==> src/rtl/simon_seq_ctrl.sv <==
// Memory-game sequence controller: grows a random sequence one element per round,
// plays it back paced by TIMER_PULSE, checks the player's input and tracks scores.
module simon_seq_ctrl #(
  parameter int NUM_CH         = 4,
  parameter int MAX_LEN        = 32,
  parameter int TIMEOUT_PULSES = 8,
  localparam int CH_W          = $clog2(NUM_CH),
  localparam int LEN_W         = $clog2(MAX_LEN + 1)
) (
  input  logic             CLK,
  input  logic             RST_N,
  input  logic             START,
  input  logic [CH_W-1:0]  RAND,
  input  logic             TIMER_PULSE,
  input  logic [CH_W-1:0]  IN,
  input  logic             IN_VALID,
  output logic [CH_W-1:0]  OUT,
  output logic             OUT_VALID,
  output logic [LEN_W-1:0] SCORE,
  output logic [LEN_W-1:0] HIGH_SCORE,
  output logic             ROUND_DONE,
  output logic             WIN,
  output logic             LOSE,
  output logic             HS_NEW
);

  localparam int IDX_W = $clog2(MAX_LEN);
  localparam int TMO_W = $clog2(TIMEOUT_PULSES + 1);
  localparam logic [LEN_W-1:0] LEN_MAX  = LEN_W'(MAX_LEN);
  localparam logic [TMO_W-1:0] TMO_LAST = TMO_W'(TIMEOUT_PULSES - 1);

  typedef enum logic [2:0] {
    IDLE, ADD, SHOW_ON, SHOW_OFF, INPUT, WIN_S, LOSE_S, END_S
  } state_t;

  state_t           state;
  logic [CH_W-1:0]  stack [MAX_LEN];
  logic [LEN_W-1:0] cnt;
  logic [LEN_W-1:0] idx;
  logic [TMO_W-1:0] tmo;
  logic [CH_W-1:0]  rand_mod;
  logic [LEN_W-1:0] last_idx;
  logic [CH_W-1:0]  cur;

  // RAND is reduced in 32 bits so a power-of-two NUM_CH never wraps to a zero divisor.
  assign rand_mod = CH_W'(32'(RAND) % NUM_CH);
  assign last_idx = cnt - LEN_W'(1);
  assign cur      = stack[idx[IDX_W-1:0]];

  always_ff @(posedge CLK or negedge RST_N) begin
    if (!RST_N) begin
      state      <= IDLE;
      cnt        <= '0;
      idx        <= '0;
      tmo        <= '0;
      OUT        <= '0;
      OUT_VALID  <= 1'b0;
      SCORE      <= '0;
      HIGH_SCORE <= '0;
      ROUND_DONE <= 1'b0;
      WIN        <= 1'b0;
      LOSE       <= 1'b0;
      HS_NEW     <= 1'b0;
      for (int k = 0; k < MAX_LEN; k++) stack[k] <= '0;
    end else begin
      ROUND_DONE <= 1'b0;
      WIN        <= 1'b0;
      LOSE       <= 1'b0;
      HS_NEW     <= 1'b0;
      case (state)
        IDLE: begin
          OUT_VALID <= 1'b0;
          if (START) begin
            cnt   <= '0;
            SCORE <= '0;
            state <= ADD;
          end
        end
        ADD: begin
          if (cnt == LEN_MAX) begin
            state <= WIN_S;
          end else begin
            stack[cnt[IDX_W-1:0]] <= rand_mod;
            cnt   <= cnt + LEN_W'(1);
            idx   <= '0;
            state <= SHOW_ON;
          end
        end
        SHOW_ON: begin
          OUT <= cur;
          if (TIMER_PULSE) begin
            OUT_VALID <= 1'b0;
            state     <= SHOW_OFF;
          end else begin
            OUT_VALID <= 1'b1;
          end
        end
        SHOW_OFF: begin
          // Dark gap keeps back-to-back repeats of one channel visible as two flashes.
          OUT_VALID <= 1'b0;
          if (TIMER_PULSE) begin
            if (idx == last_idx) begin
              idx   <= '0;
              tmo   <= '0;
              state <= INPUT;
            end else begin
              idx   <= idx + LEN_W'(1);
              state <= SHOW_ON;
            end
          end
        end
        INPUT: begin
          if (IN_VALID) begin
            tmo <= '0;
            if (IN == cur) begin
              if (idx == last_idx) begin
                SCORE      <= cnt;
                ROUND_DONE <= 1'b1;
                state      <= ADD;
              end else begin
                idx <= idx + LEN_W'(1);
              end
            end else begin
              state <= LOSE_S;
            end
          end else if (TIMER_PULSE) begin
            if (tmo == TMO_LAST) state <= LOSE_S;
            else tmo <= tmo + TMO_W'(1);
          end
        end
        WIN_S: begin
          WIN   <= 1'b1;
          SCORE <= LEN_MAX;
          state <= END_S;
        end
        LOSE_S: begin
          LOSE  <= 1'b1;
          state <= END_S;
        end
        END_S: begin
          if (SCORE > HIGH_SCORE) begin
            HIGH_SCORE <= SCORE;
            HS_NEW     <= 1'b1;
          end
          state <= IDLE;
        end
        default: state <= IDLE;
      endcase
    end
  end

endmodule

==> config.mk <==
export PLATFORM = ihp-sg13g2
export DESIGN_NAME = simon_seq_ctrl
export DESIGN_NICKNAME = d
export VERILOG_FILES = /design/src/rtl/simon_seq_ctrl.sv
export SDC_FILE = /design/constraint.sdc
export NUM_CORES = 1
export LEC_CHECK = 0
export BUFFER_PORTS_ARGS = -buffer_cell sg13g2_buf_2
export CORE_ASPECT_RATIO = 1.25
export CORE_UTILIZATION = 35
export CTS_CLUSTER_SIZE = 7
export DETAILED_ROUTE_END_ITERATION = 6
export HOLD_SLACK_MARGIN = 0.06
export PLACE_DENSITY = 0.56
export SLEW_MARGIN = 30
export SYNTH_ARGS = -nofsm -noshare
export SYNTH_HDL_FRONTEND = slang
export SYNTH_SLANG_ARGS = --single-unit
==> constraint.sdc <==
create_clock -name CLK -period 2.3 [get_ports CLK]
set_clock_uncertainty 0.05 [all_clocks]
set_input_delay 0 -clock CLK [delete_from_list [all_inputs] [get_ports CLK]]
set_output_delay 0 -clock CLK [all_outputs]
set_load 0.01 [all_outputs]
==> impl_metrics.yaml, run 1 <==
placement:
  gp_congestion: 0.5175
  dp_cells: 587
  dpl_worst_slack_ns: 0.2313
  portBuffers: 27
  hpwl_mm: 14.35
global_routing:
  grt_pass1_vias: 4319
  use_metal4_pct: 0
  antenna_found_initial: 0
  grt_use_metal2_pct: 15.53
  grt_use_total_pct: 6.045
  grt_busiest_layer: "Metal2"
  grt_pass1_wl_mm: 29.06
  grt_max_degree: 17
  grt.metal3_usage_pct: 9.187
  grt_overflow_total: 0
clocking:
  cts_buffer_depth: 2
  cts_tree: "done"
  cts.htree.levels: 4
  root_buffer: "buf_8"
  cts-buffers-inserted: 17
  cts.clk_slew.worst_paths_ns: 0.03
  worstSkewPairLatency_ns: 0.30
  cts_resized: 0
  holdBufCountCts: 8
  clock_sinks: 102
  cts_setup_buffers: 0
critical_path:
  cp-start-kind: "flop"
  cp.arrival_ns: 2.24
  slowest_delay_ns: 0.27
  critical_path_required_ns: 2.43
  cpMaxStageDelayCell: "a221oi_1"
  path_cells: "buf_8 -> buf_1 -> mux2_1 -> o21ai_1 -> nor4_1 -> nor4_2 -> xor2_1 -> nand3_1 -> a221oi_1 -> a21o_1"
  critPathKind: "reg2reg"
  worstRegToRegCells: 10
  cp_max_fo: 8
  worstSetupEndpointType: "flop"
synthesis:
  post-synth-top-area-cell: "dfrbpq_1"
  synth-main-ff-cell: "dfrbpq_1"
  ys_top_cells_by_area: "dfrbpq_1, mux2_1, nor2_1"
  synth_seq_cells: 102
  synth_cells: 548
  yosys-top-cells-count: "mux2_1, dfrbpq_1, nor2_1, o21ai_1, nand2_1"
  yosysSeqAreaShare_pct: 49.66
  syn-cell-area_sq_um: 10060
  synth_nets: 557
  synth_cell_types: 37
  avgSynthCellArea_sq_um: 18.36
  yosys.area.top_type_share_pct: 49.66
  yosysWarnings: 1
  yosys.cell_count.top_type: "mux2_1"
layout:
  fin_cells: 622
  final_nets: 623
  area_growth_pct: 10.93
  diodes: 0
  num-fill-cells: 1712
  multi_input_area_sq_um: 4445
  layout-drive-gt1-share_pct: 8.682
  seq_area_sq_um: 4997
power:
  powerDensity_nw_per_um2: 562.8
  vdd_drop_max_mv: 11.06
  power_uw: 6282
  p_leak_uw: 1.116
timing:
  hold_viol_final: 0
  fmax_mhz: 473.9
  finalCritPeriodShare_pct: 91.74
  drv_fanout: 1
  hold_ws_ns: 0.2153
  setup-tns-final_ns: 0
  rsz0062_at_grt: "false"
  relSlewSlack_pct: 78.19
  fin_crit_ns: 2.110
  setup_viol: 0
  worstMarginPinSlew_ns: 0.5469
  worst_slack_ns: 0.1901
  finalMaxSlewViolations: 0
floorplan:
  initial_core_util_pct: 35.93
  die_w_um: 186.7
  core_area_sq_um: 28010
  die_h_um: 224.6
  nWellTaps: 0
  design.portCount: 28
  die-area_sq_um: 41920
  fp-row-count: 49
routing:
  drt-initial-drc-count: 236
  ant_nets: 0
  vias_per_cell: 6.646
  routed_wl_mm: 18.44
  avgRoutedWirePerCell_um: 29.64
  drc: 0
  via_count: 4134
  dr.pass1.iters: 4
run_status:
  violations: "max-fanout violations"
  status: "complete, but fails checks"
run:
  cap_violations: 0
hold_path:
  min_path_type: "in2async"
## cell type report
type,instances,share of cell area [%]
repair buffers,92,7.233
flip-flops and latches,102,44.77
clock buffers,17,6.713
inverters,20,0.9753
multi-input cells,381,39.82
clock inverters,10,0.4876
## routing by layer
layer   routed length [um]  share of wire, %
Metal2               10180                55
Metal3                7700                42
Metal4                 553               3.0
Metal5                   1            0.0054
## cells by family (layout without fill, tap and decap cells)
logic type,count (synthesis),in the layout,share of synthesized area (%)
compound gates,77,77,7.625
xor+xnor,7,7,1.010
buf+inv,65,139,6.167
flops,102,102,49.66
mux,104,104,18.75
simple gates,193,193,16.79
## power by group
part           switching [uW]  total (uW)  internal [uW]
sequential                201        3120           2920
combinational             866        1580            719
clock                     523        1580           1050
total                    1590        6280           4690
## worst max-delay path: cells and delay by family (launching register included)
family | cells | cell delay (ns)
buffers and inverters | 2 | 0.29
muxes | 1 | 0.22
DFF | 1 | 0.19
AOI/OAI and AO/OA | 3 | 0.52
and+or+nand+nor | 3 | 0.45
xor gates and xnor gates | 1 | 0.25
## placed cells by master (no fill, tap or decap), drive strengths merged
cell         count
nand3b           1
nand3           14
a21o             8
o21ai           41
or3              2
and4             1
nor2            56
dfrbpq         102
nor3            21
nor2b           11
a21oi           17
xor2             4
dlygate4sd3      8
xnor2            3
a22oi            7
and3             1
a221oi           4
and2            16
or2              6
nand4            4
inv             30
nor4            12
buf            101
mux2           104
nand2           32
or4              1
nand2b          15
## registers in the layout, indices dropped and copies added, names as in the netlist
name / flops
SCORE: 6
idx: 6
HS_NEW: 1
LOSE: 1
HIGH_SCORE: 6
OUT: 2
stack: 64
tmo: 4
ROUND_DONE: 1
state: 3
cnt: 6
WIN: 1
OUT_VALID: 1
## per-stage QoR
step                      utilization, %  area [sq um]
after global placement             36.52         10230
after global routing               39.86         11160
final                              39.86         11160
after CTS                          39.86         11160
after floorplan                        -         10060
after detailed placement           36.52         10230
## worst paths after layout
check | endpoint | slack (ns) | from
max | state[0] | 0.19 | idx[2]
min | HS_NEW | 0.22 | RST_N
max reg2reg | state[0] | 0.19 | idx[2]
min reg2reg | tmo[3] | 0.22 | tmo[3]
max in group asynchronous | stack[61] | 1.19 | RST_N
min in group CLK | OUT_VALID | 0.22 | TIMER_PULSE
(Power assumes the default switching activity.)
==> inputs of run 2 (changes only) <==
--- a/config.mk
+++ b/config.mk
@@ -5,6 +5,7 @@
 export SDC_FILE = /design/constraint.sdc
 export NUM_CORES = 1
 export LEC_CHECK = 0
+export ABC_AREA = 1
 export BUFFER_PORTS_ARGS = -buffer_cell sg13g2_buf_2
 export CORE_ASPECT_RATIO = 1.25
 export CORE_UTILIZATION = 35
==> constraint.sdc (replaced) <==
create_clock -name CLK -period 2.3 [get_ports CLK]
set_clock_uncertainty 0.05 [all_clocks]
set_input_delay 0.46 -clock CLK [delete_from_list [all_inputs] [get_ports CLK]]
set_output_delay 0.46 -clock CLK [all_outputs]
set_load 0.01 [all_outputs]
==> run 2 against run 1 <==
The run still ends with max-fanout violations unresolved. Global-route usage is 0.27 points higher. Utilization decreased by 0.56 points. Non-clock buffer count shrank 21. Final cell count up 19%. Synthesized cell count rose by 22%. Via count increased by 13%. Sequential power fell by 2%. Critical path type unchanged.
==> impl_metrics.yaml, run 2 <==
critical_path:
  cpMaxStageDelayCell: "dfrbpq_1"
  crit_buf_inv: 2
  cp_max_fo: 8
  cp-start-kind: "flop"
  critPathKind: "reg2reg"
  crit_top_cell: "nand2_1"
  critical_path_required_ns: 2.44
  worstSetupEndpointType: "flop"
  cp.arrival_ns: 2.10
  slowest_delay_ns: 0.22
  cp_top_family: "simple AND/OR/NAND/NOR gates"
  path_cells: "inv_2 -> nor2_2 -> buf_1 -> a21oi_1 -> nand3_1 -> nand3_1 -> nand3_1 -> nand2_1 -> xor2_1 -> nand2_1 -> nand2_1 -> nand2_2 -> nand2_1 -> nand2_1"
power:
  powerDensity_nw_per_um2: 544.0
  seqPwrFrac_pct: 51.5
  netSwitchingPower_uw: 1529
  pwr-share-comb_pct: 21.8
  swShare_pct: 25.78
  power.internal_uw: 4400
  p_leak_uw: 1.100
  clockPowerShare_pct: 26.7
  vdd_drop_max_mv: 6.297
synthesis:
  synth_xor_area_share_pct: 1.761
  synth_cell_types: 27
  synth_seq_cells: 102
  avgSynthCellArea_sq_um: 14.78
  ys_top_cells_by_area: "dfrbpq_1, nand2_1, o21ai_1"
  synthMuxAreaShare_pct: 0
  synth-main-ff-cell: "dfrbpq_1"
  syn-cell-area_sq_um: 9890
  synth_cells: 669
  yosys.area.top_type_share_pct: 50.52
  yosys-top-cells-count: "nand2_1, dfrbpq_1, o21ai_1, nand3_1, inv_1"
  yosysWarnings: 1
  yosys.cell_count.top_type: "nand2_1"
  synth-simple-area-share_pct: 29.90
  yosysSeqAreaShare_pct: 50.52
  synth_nets: 678
  synth-compound-area-share_pct: 10.86
  post-synth-top-area-cell: "dfrbpq_1"
  synth_comb_area_leader: "simple AND/OR/NAND/NOR gates"
clocking:
  clock_sinks: 102
  cts_buffer_depth: 2
  root_buffer: "buf_8"
  cts-buffers-inserted: 17
  cts_resized: 0
  cts.htree.levels: 4
  worstSkewPairLatency_ns: 0.30
  cts_tree: "done"
  cts.clk_slew.worst_paths_ns: 0.03
timing:
  worstMarginPinSlew_ns: 0.5179
  hold_viol_final: 0
  finalCritPeriodShare_pct: 85.61
  fmax_mhz: 507.9
  setup_viol: 0
  relSlewSlack_pct: 79.34
  rsz0062_at_grt: "false"
  drv_fanout: 1
  setup-tns-final_ns: 0
  finalMaxSlewViolations: 0
  hold_ws_ns: 0.2285
  fin_crit_ns: 1.969
global_routing:
  grt_pass1_vias: 4631
  grt_max_degree: 17
  antenna_found_initial: 0
  grt_overflow_total: 0
  grt_pass1_wl_mm: 29.85
  grt_use_total_pct: 6.315
routing:
  drt-initial-drc-count: 330
  avgRoutedWirePerCell_um: 25.67
  vias_per_cell: 6.303
  dr.pass1.iters: 4
  top_layer: "Metal4"
  routed_wl_mm: 18.97
  via_count: 4658
  wl_metal4_um: 705
  drc: 0
  ant_nets: 0
  routed-wl-metal3_mm: 8.293
  metal2_length_mm: 9.969
layout:
  layout-drive-gt1-share_pct: 11.77
  final_common_cell: "nand2_1"
  multi_input_area_sq_um: 4206
  largest_reg_flops: 64
  final_nets: 740
  seq_area_sq_um: 4997
  area_growth_pct: 10.22
  diodes: 0
  num-fill-cells: 1781
  regMostFlops: "stack"
  final_cell_mix: "nand2_1, dfrbpq_1, o21ai_1, nand3_1, inv_1"
floorplan:
  die_w_um: 185.4
  design.portCount: 28
  fp-row-count: 49
  die_h_um: 222.9
  core_area_sq_um: 27740
  nWellTaps: 0
  initial_core_util_pct: 35.66
  die-area_sq_um: 41320
run_status:
  violations: "max-fanout violations"
  status: "complete, but fails checks"
run:
  cap_violations: 0
placement:
  hpwl_mm: 14.63
  portBuffers: 27
  gp_congestion: 0.4528
hold_path:
  min_path_type: "reg2reg"
## run 2: cells by family (layout without fill, tap and decap cells)
family / count (synthesis) / count (layout)
AOI/OAI and AO/OA: 117 / 117
xor gates and xnor gates: 12 / 12
buffers and inverters: 80 / 150
DFF: 102 / 102
and+or+nand+nor: 358 / 358
## run 2: repair_timing
action                                  in CTS  in global routing
endpoints found under the hold margin        0                  0
setup buffers                                0                  3
hold buffers                                 0                  0
endpoints found under the setup margin       0                  8
## run 2: path summary, 6_finish.rpt
kind                       cells after the start  slack, ns   endpoint  startpoint
hold reg to reg                                1       0.23     tmo[3]      tmo[3]
min in group asynchronous                      1       0.35  stack[39]       RST_N
setup reg to reg                              14       0.33   SCORE[1]      idx[1]
max in group asynchronous                      3       1.30  stack[34]       RST_N
setup / recovery                              14       0.33   SCORE[1]      idx[1]
hold / removal                                 1       0.23     tmo[3]      tmo[3]
## run 2: per-layer routing
metal   vias to the layer above  global-route usage [%]
Metal1                     2389                       -
Metal2                     2153                   15.96
Metal3                      116                   9.824
Metal4                        0                  0.1197
Metal5                        -                       0
## run 2: through the flow
stage	cell area [sq um]	worst slack (ns)	cells	util [%]	power, uW
6_report	10900	0.3310	739	39.30	5930
5_1_grt	10900	0.03301	739	39.30	6224
4_1_cts	10870	0.2023	736	39.19	5964
3_5_place_dp	10070	0.2186	709	36.30	4363
3_3_place_gp	10070	0.3049	709	36.30	4350
2_1_floorplan	9890	0.8127	669	-	4054
## run 2: area by class of cell
type                    instances  area share, %
repair buffers                 71          5.293
inverters                      52          2.913
clock buffers                  17          6.874
clock inverters                10         0.4993
flip-flops and latches        102          45.84
multi-input cells             487          38.58
## run 2: power by group through the flow
stage / logic (uW) / clock network, uW / registers [uW]
final: 1290 / 1590 / 3060
after global routing: 1460 / 1680 / 3090
after CTS: 1290 / 1610 / 3060
after detailed placement: 1280 / 0 / 3080
after global placement: 1280 / 0 / 3070
after floorplan: 1070 / 0 / 2980
==> inputs of run 3 (changes only) <==
--- a/config.mk
+++ b/config.mk
@@ -7,7 +7,6 @@
 export LEC_CHECK = 0
 export ABC_AREA = 1
 export BUFFER_PORTS_ARGS = -buffer_cell sg13g2_buf_2
-export CORE_ASPECT_RATIO = 1.25
 export CORE_UTILIZATION = 35
 export CTS_CLUSTER_SIZE = 7
 export DETAILED_ROUTE_END_ITERATION = 6
==> constraint.sdc (replaced) <==
create_clock -name CLK -period 2 [get_ports CLK]
set_clock_uncertainty 0.05 [all_clocks]
set_input_delay 0.4 -clock CLK [delete_from_list [all_inputs] [get_ports CLK]]
set_output_delay 0.4 -clock CLK [all_outputs]
set_load 0.01 [all_outputs]
==> run 3 against run 2 <==
Clock power increased by 16%. Non-clock buffer count increased by 12. Largest cell class unchanged. Maximum frequency increased by 7.8%. The run still ends with max-fanout violations unresolved.
==> impl_metrics.yaml, run 3 (synthesized netlist as in run 2, its figures left out) <==
clocking:
  cts.htree.levels: 4
  clock_sinks: 102
  cts_buffer_depth: 2
  cts-buffers-inserted: 17
  cts.clk_slew.worst_paths_ns: 0.03
  cts_tree: "done"
  root_buffer: "buf_8"
  worstSkewPairLatency_ns: 0.31
run_status:
  violations: "max-fanout violations"
  status: "complete, but fails checks"
routing:
  wl_metal4_um: 552
  drt-initial-drc-count: 169
  via_count: 4670
  dr.pass1.iters: 4
  avgRoutedWirePerCell_um: 26.09
  metal2_length_mm: 10.41
  ant_nets: 0
  routed_wl_mm: 19.60
  drc: 0
  routed-wl-metal3_mm: 8.631
  vias_per_cell: 6.218
timing:
  setup_viol: 0
  worstMarginPinSlew_ns: 0.5280
  setup-tns-final_ns: 0
  finalMaxSlewViolations: 0
  drv_fanout: 1
  relSlewSlack_pct: 78.94
  finalCritPeriodShare_pct: 91.33
  hold_viol_final: 0
  fin_crit_ns: 1.827
  rsz0062_at_grt: "false"
  worst_slack_ns: 0.1734
  fmax_mhz: 547.5
critical_path:
  cp_max_fo: 8
  critical_path_required_ns: 2.14
  cp.arrival_ns: 1.97
  reg2reg_to: "SCORE[1]"
  worstRegToRegCells: 14
  rr_startpoint: "idx[0]"
  worstSetupEndpointType: "flop"
  critPathKind: "reg2reg"
  cp-start-kind: "flop"
  reg2reg_slack_ns: 0.17
placement:
  hpwl_mm: 15.07
  gp_congestion: 0.5123
  portBuffers: 27
  placed_area_sq_um: 10180
  dpl_worst_slack_ns: 0.07618
power:
  powerDensity_nw_per_um2: 628.8
  p_leak_uw: 1.107
  vdd_drop_max_mv: 14.59
floorplan:
  die_h_um: 203.1
  nWellTaps: 0
  initial_core_util_pct: 35.50
  design.portCount: 28
  fp-row-count: 44
  core_area_sq_um: 27860
  die_w_um: 203.1
  die-area_sq_um: 41250
layout:
  layout-drive-gt1-share_pct: 12.25
  final_nets: 752
  regMostFlops: "stack"
  diodes: 0
  finalCoreUtilization_pct: 39.45
  fin_area_sq_um: 10990
  area_growth_pct: 11.14
  final_common_cell: "nand2_1"
  final_cell_mix: "nand2_1, dfrbpq_1, o21ai_1, nand3_1, inv_1"
  largest_reg_flops: 64
global_routing:
  grt_max_degree: 17
  grt_use_total_pct: 6.610
  antenna_found_initial: 0
  grt_overflow_total: 0
  grt_pass1_wl_mm: 31.13
  grt_pass1_vias: 4796
hold_path:
  min_path_type: "reg2reg"
  hp-start: "tmo[3]"
  hold_depth: 1
  min_to: "tmo[3]"
run:
  cap_violations: 0
## run 3: cell types whose count changed in the layout (fill, tap and decap cells not counted)
cell and change:
dfrbpq_1 -2, buf_1 +9, dfrbpq_2 +2, buf_2 +4
buf_4 -1
## run 3: worst max-delay path by stage
stage / cells past startpoint / end / slack (ns) / startpoint
after detailed placement: 14 / SCORE[1] / 0.08 / idx[0]
final: 14 / SCORE[1] / 0.17 / idx[0]
after global placement: 14 / idx[1] / 0.11 / idx[0]
after CTS: 14 / SCORE[1] / 0.06 / idx[0]
after global routing: 15 / SCORE[4] / 0.007 / idx[0]
after floorplan: 13 / idx[0] / 0.54 / cnt[0]
## run 3: per-layer routing
metal,track usage (%),part of all wire (%),vias up
Metal3,10.46,44,87
Metal5,0,0.036,-
Metal4,0.2381,2.8,2
Metal2,16.43,53,2165
Metal1,-,-,2416
## run 3: cell type report
class / count / area [sq um]
clock buffer: 17 / 749.3
clock inverter: 10 / 54.43
fill: 1776 / 16870
inverter: 52 / 317.5
multi-input combinational: 487 / 4206
sequential: 102 / 5000
timing repair buffer: 83 / 664.1
## run 3: what timing repair did
item                       in CTS  in global routing
setup endpoints to repair       0                 14
hold buffers                    0                  0
setup buffers                   0                  0
resized for setup               0                  5
## run 3: through the flow
step                      power (uW)  hold slack [ns]  cells
final                           6911           0.2267    751
after global routing            7238           0.2418    751
after CTS                       6938           0.2293    751
after detailed placement        5081           0.2192    724
after global placement          5056           0.2179    724
after floorplan                 4662           0.2077    669
## run 3: worst max-delay path: stages, from the launching register on
cell and delay, ns:
dfrbpq_2 0.25, buf_1 0.15, buf_2 0.16, nand2b_1 0.08, nand3_1 0.06, nand3_1 0.09
nand3_1 0.07, nand3_1 0.08, nand2_1 0.11, xor2_1 0.18, nand2_1 0.12, nand2_1 0.12
nand2_2 0.11, nand2_1 0.05, nand2_1 0.06
## run 3: report_power, final
group	switching, uW	total, uW	internal [uW]
clock network	625	1840	1210
logic	976	1560	580
registers	221	3510	3290
